[src/rtl/tdm_demux4.sv]
// rtl/tdm_demux4.sv - 4-slot TDM demultiplexer with frame alignment and error counting
//
// Takes a serialised stream of four channel words (one slot per valid beat,
// slot 0 flagged by sync_i) and presents each complete frame in parallel.
//
// Ports:
//   clk, rst          clock and synchronous active-high reset
//   din_valid         a slot word is present on din this cycle
//   sync_i            current beat is slot 0 (only meaningful with din_valid)
//   din[W]            serialised slot data
//   out0..out3[W]     channel words of the last complete frame
//   frame_valid       one-cycle pulse when out0..out3 are updated
//   frame_err         one-cycle pulse on an alignment error
//   locked            high while the aligner is in the LOCKED state
//   slot[2]           index of the next expected slot
//   err_cnt[CNT_W]    saturating count of frame_err pulses

module tdm_demux4 #(
    parameter int W     = 1,
    parameter int CNT_W = 8
) (
    input  logic             clk,
    input  logic             rst,
    input  logic             din_valid,
    input  logic             sync_i,
    input  logic [W-1:0]     din,
    output logic [W-1:0]     out0,
    output logic [W-1:0]     out1,
    output logic [W-1:0]     out2,
    output logic [W-1:0]     out3,
    output logic             frame_valid,
    output logic             frame_err,
    output logic             locked,
    output logic [1:0]       slot,
    output logic [CNT_W-1:0] err_cnt
);

    typedef enum logic {
        ST_HUNT   = 1'b0,
        ST_LOCKED = 1'b1
    } state_t;

    state_t             state_q, state_d;
    logic [1:0]         slot_q, slot_d;
    logic [W-1:0]       sh0_q, sh0_d;
    logic [W-1:0]       sh1_q, sh1_d;
    logic [W-1:0]       sh2_q, sh2_d;
    logic [W-1:0]       out0_q, out0_d;
    logic [W-1:0]       out1_q, out1_d;
    logic [W-1:0]       out2_q, out2_d;
    logic [W-1:0]       out3_q, out3_d;
    logic               fv_q, fv_d;
    logic               fe_q, fe_d;
    logic [CNT_W-1:0]   cnt_q, cnt_d;

    always_comb begin
        state_d = state_q;
        slot_d  = slot_q;
        sh0_d   = sh0_q;
        sh1_d   = sh1_q;
        sh2_d   = sh2_q;
        out0_d  = out0_q;
        out1_d  = out1_q;
        out2_d  = out2_q;
        out3_d  = out3_q;
        fv_d    = 1'b0;
        fe_d    = 1'b0;
        cnt_d   = cnt_q;

        if (din_valid) begin
            case (state_q)
                ST_HUNT: begin
                    if (sync_i) begin
                        sh0_d   = din;
                        slot_d  = 2'd1;
                        state_d = ST_LOCKED;
                    end
                end
                ST_LOCKED: begin
                    if (slot_q == 2'd0) begin
                        if (sync_i) begin
                            sh0_d  = din;
                            slot_d = 2'd1;
                        end else begin
                            // Missing sync: drop the beat and go back to hunting.
                            fe_d    = 1'b1;
                            slot_d  = 2'd0;
                            state_d = ST_HUNT;
                        end
                    end else if (sync_i) begin
                        // Early sync: abandon the partial frame and restart
                        // alignment on this beat as slot 0.
                        fe_d   = 1'b1;
                        sh0_d  = din;
                        slot_d = 2'd1;
                    end else begin
                        case (slot_q)
                            2'd1: begin
                                sh1_d  = din;
                                slot_d = 2'd2;
                            end
                            2'd2: begin
                                sh2_d  = din;
                                slot_d = 2'd3;
                            end
                            default: begin
                                // Slot 3 goes straight to out3; no shadow needed.
                                out0_d = sh0_q;
                                out1_d = sh1_q;
                                out2_d = sh2_q;
                                out3_d = din;
                                fv_d   = 1'b1;
                                slot_d = 2'd0;
                            end
                        endcase
                    end
                end
                default: begin
                    state_d = ST_HUNT;
                    slot_d  = 2'd0;
                end
            endcase
        end

        if (fe_d && (cnt_q != {CNT_W{1'b1}})) begin
            cnt_d = cnt_q + CNT_W'(1);
        end
    end

    always_ff @(posedge clk) begin
        if (rst) begin
            state_q <= ST_HUNT;
            slot_q  <= 2'd0;
            sh0_q   <= '0;
            sh1_q   <= '0;
            sh2_q   <= '0;
            out0_q  <= '0;
            out1_q  <= '0;
            out2_q  <= '0;
            out3_q  <= '0;
            fv_q    <= 1'b0;
            fe_q    <= 1'b0;
            cnt_q   <= '0;
        end else begin
            state_q <= state_d;
            slot_q  <= slot_d;
            sh0_q   <= sh0_d;
            sh1_q   <= sh1_d;
            sh2_q   <= sh2_d;
            out0_q  <= out0_d;
            out1_q  <= out1_d;
            out2_q  <= out2_d;
            out3_q  <= out3_d;
            fv_q    <= fv_d;
            fe_q    <= fe_d;
            cnt_q   <= cnt_d;
        end
    end

    assign out0        = out0_q;
    assign out1        = out1_q;
    assign out2        = out2_q;
    assign out3        = out3_q;
    assign frame_valid = fv_q;
    assign frame_err   = fe_q;
    assign locked      = (state_q == ST_LOCKED);
    assign slot        = slot_q;
    assign err_cnt     = cnt_q;

endmodule
[config.mk]
export PLATFORM = asap7
export DESIGN_NAME = tdm_demux4
export DESIGN_NICKNAME = d
export VERILOG_FILES = /design/src/rtl/tdm_demux4.sv
export SDC_FILE = /design/constraint.sdc
export NUM_CORES = 1
export LEC_CHECK = 0
export BUFFER_PORTS_ARGS = -buffer_cell BUFx2_ASAP7_75t_R
export CAP_MARGIN = 20
export CORE_MARGIN = 0.5
export CORE_UTILIZATION = 54
export CORNER = WC
export DETAILED_ROUTE_END_ITERATION = 8
export GPL_TIMING_DRIVEN = 1
export PLACE_DENSITY = 0.79
export SYNTH_ARGS = -nofsm -noshare
export SYNTH_HDL_FRONTEND = slang
export SYNTH_SLANG_ARGS = --single-unit
[constraint.sdc]
# times in ps, capacitances in fF
create_clock -name clk -period 480 [get_ports clk]
set_clock_uncertainty 20 [all_clocks]
set_input_delay 96 -clock clk [delete_from_list [all_inputs] [get_ports clk]]
set_output_delay 96 -clock clk [all_outputs]
set_load 2 [all_outputs]
==> results by group, run 1 <==
Status
  • Status: finished, final reports clean

STA
  • RSZ-0062 raised after global routing: false
  • Final slew viol count: 0
  • Total negative slack: 0 ps
  • Min Hold Slack: 32.7 ps
  • Final setup violation count: 0
  • Max-slew headroom: 0.608
  • Slew @ Worst Pin: 125 ps
  • Achievable Freq: 2520 MHz
  • Crit path time final: 396 ps
  • Fin crit share: 0.825
  • Final hold violation count: 0

Synthesis
  • Main synth FF type: DFFHQNx1
  • Synth area leader: DFFHQNx1
  • Share of the synthesized area in the top cell type: 0.380
  • Synth Instances: 124
  • Post-synth ARST share: 0
  • Post-synth top cells: 21 x INVx1, 20 x DFFHQNx1, 10 x BUFx2
  • Dominant cells by area after synthesis: DFFHQNx1 38%, INVx1 6.0%, OA211x2 5.3%
  • Synth warn: 1
  • Syn_area_per_cell: 0.124 µm²
  • Synth cell types: 25
  • Sequential share of the synthesized area: 0.380
  • Cell with the most instances after synthesis: INVx1
  • Syn Nets: 129
  • Seq cells post-synth: 20
  • Synthesized area: 15.4 µm²

Clocking
  • Cts bufs inserted: 3
  • CTS sink count: 20
  • Root buf cell: BUFx2
  • Clock Latency Late Sink: 70 ps
  • Hold buffer count at cts: 0
  • CTS tree: done
  • Clk slew on worst S/H paths: 55 ps
  • H-tree depth: 1
  • Maximum buffer depth of the clock tree: 2
  • Resized cells post-CTS: 0
  • Post-CTS Setup Bufs: 0

Drt
  • Via count: 1115
  • Via density per instance: 6.34
  • TritonRoute pass-1 iters: 2
  • Residual DRC: 0
  • Iteration-0 DRC Markers: 17
  • Routed WL: 247 µm
  • Avg WL per Cell: 1.40 µm
  • Antenna-violating nets left: 0

Final layout
  • Final Util: 0.643
  • Final net count: 144
  • Fillers: 150
  • Ant diodes: 0
  • Ratio of cells with drive above 1 in the final layout: 0.370
  • Area grow syn2layout: 13.7%
  • Design Area, Final: 17.5 µm²

Global route
  • Global route overflow: 0
  • GRT Resource Usage Total: 0.0764
  • Vias in the first global route: 1010
  • Pin count of the biggest net entering global routing: 14
  • First-pass GRT wire length: 400 µm

Die
  • I/O pin count: 22
  • Die ar.: 40.1 µm²
  • Die Height: 6.33 µm
  • Width of the die: 6.33 µm
  • Core Rows: 19
  • Core Region: 27.1 µm²
  • Starting Density: 0.566

Min path
  • HP Start: rst
  • Hold depth: 2
  • Hold Path Sink: slot[1]$_SDFFE_PP0P_
  • Worst Hold Class: input pin to flop

Setup path
  • Reg-to-Reg Start: err_cnt[0]$_SDFFE_PP0P_
  • CP Class: flop to output pin
  • Required @ worst endpoint: 364 ps
  • FF-to-FF path depth: 4
  • Arrival @ worst endpoint: 280 ps
  • Crit-path cells: INVx1, BUFx2
  • CP Launch Type: flop
  • Reg-to-reg slack, setup: 104 ps
  • Crit path capture type: output pin
  • Crit-path max FO: 6
  • RR Endpoint: err_cnt[6]$_SDFFE_PP0P_
  • Slowest-stage cell, CP: DFFHQNx1
  • Delay of the slowest critical-path stage: 115 ps

Power and ir drop
  • Cell Pwr Density: 3860 nW/µm²
  • Static Leakage: 215 nW
  • Max VDD drop: 1.61 mV

Place
  • Port bufs: 21
  • Final Wtd Congestion: 0.495
  • Hpwl dp: 182 µm
  • DP Area: 17.1 µm²

Flow run
  • Max-cap violations: 0
-- cells in the final DEF (no fill, tap or decap), drive strengths merged, types with 4 or more instances in the layout --
cell,Yosys,layout
AO21,5,5
OR4,4,4
AND4,4,4
OA21,7,7
INV,22,22
OA211,7,7
DFFHQN,20,20
OR5,5,5
AOI21,4,4
AND3,5,5
BUF,11,25
NAND2,8,8
-- metrics by stage --
step                      cells  setup slack (ps)   power, W
after floorplan             124              89.9  0.0000480
after global placement      172               113  0.0000490
after detailed placement    172               107  0.0000491
after CTS                   176              84.6  0.0000678
after global routing        176              74.0  0.0000691
final                       176              83.8  0.0000674
-- power by group --
group / switching (W) / internal (W)
Sequential: 0.000000598 / 0.0000392
Clock: 0.0000120 / 0.00000798
Combinational: 0.00000449 / 0.00000296
Total: 0.0000170 / 0.0000501
-- cell type report --
cell class / instances / area [µm²] / share of cell area
clock buffers: 4 / 0.335 / 0.0192
inverters: 22 / 0.977 / 0.0560
multi-input cells: 71 / 7.67 / 0.439
well taps: 38 / 1.11 / 0.0635
repair buffers: 21 / 1.53 / 0.0877
flip-flops and latches: 20 / 5.83 / 0.334
-- layer usage --
metal  share of wire  vias to the layer above  wire length [µm]  track usage
M6                 0                        0                 0            0
M1                 -                      453                 -            -
M3              0.47                       55               116        0.139
M5             0.032                        0                 8       0.0383
M7                 0                        -                 0            0
M2              0.43                      593               107        0.179
M4             0.057                       14                14       0.0207
-- how the worst max path moves through the flow --
stage / start / end / slack, ps / cells after the start
2_1_floorplan: err_cnt[0]$_SDFFE_PP0P_ / err_cnt[6]$_SDFFE_PP0P_ / 90 / 5
3_3_place_gp: err_cnt[0]$_SDFFE_PP0P_ / err_cnt[6]$_SDFFE_PP0P_ / 113 / 4
3_5_place_dp: err_cnt[0]$_SDFFE_PP0P_ / err_cnt[6]$_SDFFE_PP0P_ / 107 / 4
4_1_cts: slot[0]$_SDFFE_PP0P_ / slot[0] / 85 / 2
5_1_grt: slot[0]$_SDFFE_PP0P_ / slot[0] / 74 / 2
6_report: slot[0]$_SDFFE_PP0P_ / slot[0] / 84 / 2
-- worst max-delay path, delay by kind of cell, from the launching register on --
| kind | cells | cell delay, ps |
|---|---|---|
| buf+inv | 2 | 94 |
| flops | 1 | 115 |
-- registers in the layout, summed over array words and instances, names as in the netlist --
signal and flops:
err_cnt 8, locked 1, sh0_q 1, sh1_q 1
out3 1, slot 2, sh2_q 1, frame_valid 1
out0 1, out1 1, frame_err 1, out2 1
-- cell families (layout without fill, tap and decap cells) --
family | Yosys count | count (layout) | share of synthesized area
simple gates | 41 | 41 | 0.256
xor+xnor | 2 | 2 | 0.0209
compound gates | 28 | 28 | 0.222
buf+inv | 33 | 47 | 0.121
flops | 20 | 20 | 0.380
Note: power is estimated with default switching activity, not from simulation.
==> run 2, diff against run 1 <==
- CORE_UTILIZATION: 54 -> 49
- PLACE_DENSITY: 0.79 -> 0.76
- clock period: 480 -> 350 ps (I/O delays scaled with it)
==> results by group, run 2 (same netlist as run 1, synthesis figures left out) <==
Global route
  • Pin count of the biggest net entering global routing: 13
  • Vias in the first global route: 1098
  • First-pass GRT wire length: 436 µm
  • Global route overflow: 0
  • GRT Resource Usage Total: 0.0786

Die
  • Starting Density: 0.516
  • Die Height: 6.60 µm
  • Core Region: 29.7 µm²
  • Core Rows: 20
  • Die ar.: 43.5 µm²
  • Width of the die: 6.60 µm
  • I/O pin count: 22

Drt
  • Routed WL: 273 µm
  • TritonRoute pass-1 iters: 4
  • Via count: 1167
  • Avg WL per Cell: 1.39 µm
  • Via density per instance: 5.95
  • Iteration-0 DRC Markers: 28
  • Residual DRC: 0
  • Antenna-violating nets left: 0

Setup path
  • Crit-path max FO: 3
  • Required @ worst endpoint: 404 ps
  • CP Launch Type: flop
  • Crit path capture type: flop
  • Arrival @ worst endpoint: 403 ps
  • CP Class: flop to flop

Final layout
  • Finished Layout Cells: 196
  • Area grow syn2layout: 25.1%
  • Max reg flops: 8
  • Ant diodes: 0
  • Most frequent cells in the layout: 29 x BUFx2, 20 x DFFHQNx1, 16 x INVx1
  • Final net count: 162
  • Fillers: 165
  • Most common cell after layout, fill and taps aside: BUFx2
  • Ratio of cells with drive above 1 in the final layout: 0.481

STA
  • Max-slew headroom: 0.716
  • RSZ-0062 raised after global routing: true
  • Achievable Freq: 2860 MHz
  • Crit path time final: 349 ps
  • Setup slack after layout: 0.596 ps
  • Final setup violation count: 0
  • Final slew viol count: 0
  • Fin crit share: 0.998
  • Final hold violation count: 0
  • Slew @ Worst Pin: 90.8 ps

Status
  • Status: finished, final reports clean

Place
  • Final Wtd Congestion: 0.475
  • Hpwl dp: 211 µm
  • Worst slack, placed: 1.87 ps
  • Port bufs: 21
  • Dpl cells: 186

Power and ir drop
  • Cell Pwr Density: 4760 nW/µm²
  • Static Leakage: 260 nW
  • Max VDD drop: 2.55 mV

Clocking
  • CTS tree: done
  • Clock Latency Late Sink: 70 ps
  • H-tree depth: 1
  • Maximum buffer depth of the clock tree: 2
  • Hold buffer count at cts: 0
  • Clk slew on worst S/H paths: 58 ps
  • CTS sink count: 20
  • Root buf cell: BUFx2
  • Cts bufs inserted: 3

Min path
  • Worst Hold Class: input pin to flop

Flow run
  • Max-cap violations: 0
-- run 2: cell count changes in the layout (fill, tap and decap cells not counted), sizes merged --
cell  previous run  this run
INV             22        23
BUF             25        42
-- run 2: layer usage --
metal  track usage  vias to the layer above  routed length, µm
M1               -                      489                  -
M2           0.172                      605                105
M3           0.168                       59                143
M4          0.0199                       14                 18
M5          0.0224                        0                  6
M6               0                        0                  0
M7               0                        -                  0
-- run 2: power breakdown --
| part | internal [W] | switching, W | total (W) |
|---|---|---|---|
| registers | 0.0000537 | 0.000000466 | 0.0000543 |
| logic | 0.00000520 | 0.00000698 | 0.0000124 |
| clock network | 0.00000794 | 0.0000169 | 0.0000248 |
-- run 2: critical path: stages (launching register included) --
cell	delay, ps
DFFHQNx1	93
OR4x1	75
BUFx3	41
OR2x2	44
AO31x2	31
OA211x2	51
-- run 2: metrics by stage --
step                      setup TNS, ps   util  hold slack [ps]  instance area, µm²  total power, W
final                                 0  0.646             26.8                19.2       0.0000915
after global placement                0  0.608             57.5                18.1       0.0000680
after floorplan                   -74.2      -             55.6                15.4       0.0000657
after CTS                             0  0.624             26.7                18.6       0.0000912
after global routing              -14.4  0.646             25.5                19.2       0.0000934
after detailed placement              0  0.608             58.4                18.1       0.0000682
-- run 2: worst paths after layout --
kind / from / slack, ps / cells after the start / to
worst max-delay path: err_cnt[1]$_SDFFE_PP0P_ / 0.6 / 5 / err_cnt[1]$_SDFFE_PP0P_
worst min-delay path: rst / 27 / 3 / slot[1]$_SDFFE_PP0P_
worst max register to register: err_cnt[1]$_SDFFE_PP0P_ / 0.6 / 5 / err_cnt[1]$_SDFFE_PP0P_
worst min register to register: out2$_SDFFE_PP0P_ / 57 / 1 / out2$_SDFFE_PP0P_
-- run 2: area by class of cell --
cell class              count  area, µm²  area share
inverters                  22       1.09      0.0569
clock inverters             1     0.0729     0.00380
clock buffers               3      0.219      0.0114
flip-flops and latches     20       5.83       0.304
repair buffers             39       3.09       0.161
well taps                  40       1.17      0.0607
multi-input cells          71       7.73       0.402
-- run 2: repair_timing --
action                                  in CTS  in global routing
setup buffers                                2                  5
endpoints found under the hold margin        0                  0
gates resized for setup                      8                 13
endpoints found under the setup margin       5                 13
pin swaps                                    3                  5
==> run 3, diff against run 2 <==
- ABC_AREA: default -> 1
- CORE_UTILIZATION: 49 -> 50
- PLACE_DENSITY: 0.76 -> 0.77
==> results by group, run 3 <==
Power and ir drop
  • Switching share of power: 0.265
  • Cell Pwr Density: 4420 nW/µm²
  • Pint: 0.0000672 W
  • Clock power frac: 0.274
  • Sequential Power Share: 0.596
  • Max VDD drop: 2.35 mV
  • Static Leakage: 293 nW
  • Sw Pwr: 0.0000244 W
  • Design Power: 0.0000919 W
  • Gate power share: 0.130

Clocking
  • Root buf cell: BUFx2
  • Maximum buffer depth of the clock tree: 2
  • Cts bufs inserted: 3
  • CTS sink count: 20
  • H-tree depth: 1
  • Clock Latency Late Sink: 70 ps
  • CTS tree: done
  • Clk slew on worst S/H paths: 55 ps

STA
  • Final hold violation count: 0
  • Crit path time final: 347 ps
  • Fin crit share: 0.990
  • Setup slack after layout: 3.36 ps
  • Final slew viol count: 0
  • Achievable Freq: 2880 MHz
  • Final setup violation count: 0
  • Slew @ Worst Pin: 89.5 ps
  • Max-slew headroom: 0.720
  • RSZ-0062 raised after global routing: true

Setup path
  • CP Launch Type: flop
  • Critical path depth in cells: 3
  • CP Class: flop to output pin
  • Reg-to-reg slack, setup: 4 ps
  • Crit-path max FO: 3
  • RR Endpoint: err_cnt[2]$_SDFFE_PP0P_
  • Required @ worst endpoint: 260 ps
  • FF-to-FF path depth: 7
  • Most used cell, CP: BUFx2
  • Slowest-stage cell, CP: DFFHQNx1
  • Delay of the slowest critical-path stage: 91 ps
  • Reg-to-Reg Start: slot[1]$_SDFFE_PP0P_
  • Crit-path cells: BUFx2, INVx2, BUFx2
  • CP Launch Point: slot[1]$_SDFFE_PP0P_
  • Critical path buffers and inverters: 3
  • Crit path capture type: output pin
  • Largest delay share family, worst path: buffers and inverters
  • Arrival @ worst endpoint: 257 ps

Global route
  • Vias in the first global route: 1096
  • First-pass GRT wire length: 437 µm
  • Pin count of the biggest net entering global routing: 15
  • Global route overflow: 0
  • GRT Resource Usage Total: 0.0796

Die
  • Die Height: 6.64 µm
  • Core Rows: 20
  • Starting Density: 0.529
  • Die ar.: 44.0 µm²
  • Width of the die: 6.64 µm
  • I/O pin count: 22
  • Core Region: 30.0 µm²

Place
  • Worst slack, placed: -9.85 ps
  • DP Area: 19.3 µm²
  • Hpwl dp: 194 µm
  • Port bufs: 21
  • Final Wtd Congestion: 0.506

Synthesis
  • Synth Instances: 130
  • Sequential share of the synthesized area: 0.367
  • Main synth FF type: DFFHQNx1
  • Post-synth ARST share: 0
  • Dominant cells by area after synthesis: DFFHQNx1 37%, AOI21x1 10%, INVx1 7.4%
  • Synth cell types: 18
  • Synth area leader: DFFHQNx1
  • Cell with the most instances after synthesis: INVx1
  • Synth warn: 1
  • Syn Nets: 135
  • Syn_area_per_cell: 0.122 µm²
  • Share of the synthesized area in the top cell type: 0.367
  • Seq cells post-synth: 20
  • Synthesized area: 15.9 µm²
  • Post-synth top cells: 27 x INVx1, 20 x DFFHQNx1, 14 x AOI21x1

Min path
  • HP Start: din_valid
  • Hold Path Sink: locked$_SDFFE_PP0P_
  • Hold depth: 3
  • Worst Hold Class: input pin to flop

Flow run
  • Max-cap violations: 0

Status
  • Status: finished, final reports clean

Drt
  • Residual DRC: 0
  • Routed WL: 253 µm
  • Antenna-violating nets left: 0
  • WL M3: 126 µm
  • Via count: 1106
  • Avg WL per Cell: 1.17 µm
  • M4 WL: 14 µm
  • TritonRoute pass-1 iters: 3
  • Iteration-0 DRC Markers: 18
  • Via density per instance: 5.12
  • Post-route M2 wirelength: 103 µm

Final layout
  • Final net count: 182
  • Final Util: 0.692
  • Design Area, Final: 20.8 µm²
  • Area grow syn2layout: 30.8%
  • Ant diodes: 0
  • Most frequent cells in the layout: 38 x BUFx2, 21 x INVx1, 20 x DFFHQNx1
  • Max reg flops: 8
  • Ratio of cells with drive above 1 in the final layout: 0.466
  • Most common cell after layout, fill and taps aside: BUFx2
[run 3: power groups by stage]
stage          Combinational [W]   Clock, W  Sequential, W
2_1_floorplan         0.00000771          0      0.0000568
3_3_place_gp           0.0000101          0      0.0000570
3_5_place_dp           0.0000102          0      0.0000571
4_1_cts                0.0000112  0.0000255      0.0000548
5_1_grt                0.0000125  0.0000267      0.0000549
6_report               0.0000119  0.0000252      0.0000548
[run 3: layout make-up]
class / instances / area [µm²]
Clock buffer: 3 / 0.219
Clock inverter: 1 / 0.0729
Fill cell: 186 / 9.24
Inverter: 27 / 1.28
Multi-Input combinational cell: 78 / 8.50
Sequential cell: 20 / 5.83
Tap cell: 40 / 1.17
Timing Repair Buffer: 47 / 3.72
[run 3: timing repair]
item / 4_1_cts / 5_1_grt
pin swaps: 8 / 1
cloned: 0 / 0
setup buffers: 8 / 3
endpoints found under the hold margin: 1 / 0
resized for setup: 10 / 10
hold buffers: 1 / 0
setup endpoints to repair: 16 / 14
[run 3: cell families after synthesis]
group | Yosys count | synth area share
simple gates | 38 | 0.228
xor+xnor | 5 | 0.0505
buf+inv | 32 | 0.106
flops | 20 | 0.367
compound gates | 35 | 0.248
[run 3: worst max path at each step]
stage	end	slack, ps
floorplan	err_cnt[6]$_SDFFE_PP0P_	-18
global placement	out2$_SDFFE_PP0P_	-5
detailed placement	err_cnt[0]$_SDFFE_PP0P_	-10
CTS	slot[1]	-8
global route	slot[1]	-7
finish	slot[1]	3
[run 3: through the flow]
stage	hold slack (ps)	std cells	TNS, ps
floorplan	51.9	130	-90.2
global placement	62.0	201	-24.8
detailed placement	64.3	201	-71.6
CTS	19.4	213	-19.8
global route	20.1	216	-37.9
finish	20.6	216	0
[run 3: per-layer routing]
| metal | track usage | vias to the layer above | share of wire |
|---|---|---|---|
| M7 | 0 | - | 0 |
| M6 | 0 | 0 | 0 |
| M5 | 0.0363 | 0 | 0.036 |
| M4 | 0.0167 | 13 | 0.055 |
| M3 | 0.163 | 43 | 0.50 |
| M2 | 0.173 | 559 | 0.41 |
| M1 | - | 491 | - |
[run 3: tightest hold or removal path: stages]
cell and delay (ps):
BUFx2 19, BUFx2 27, AOI221x1 21
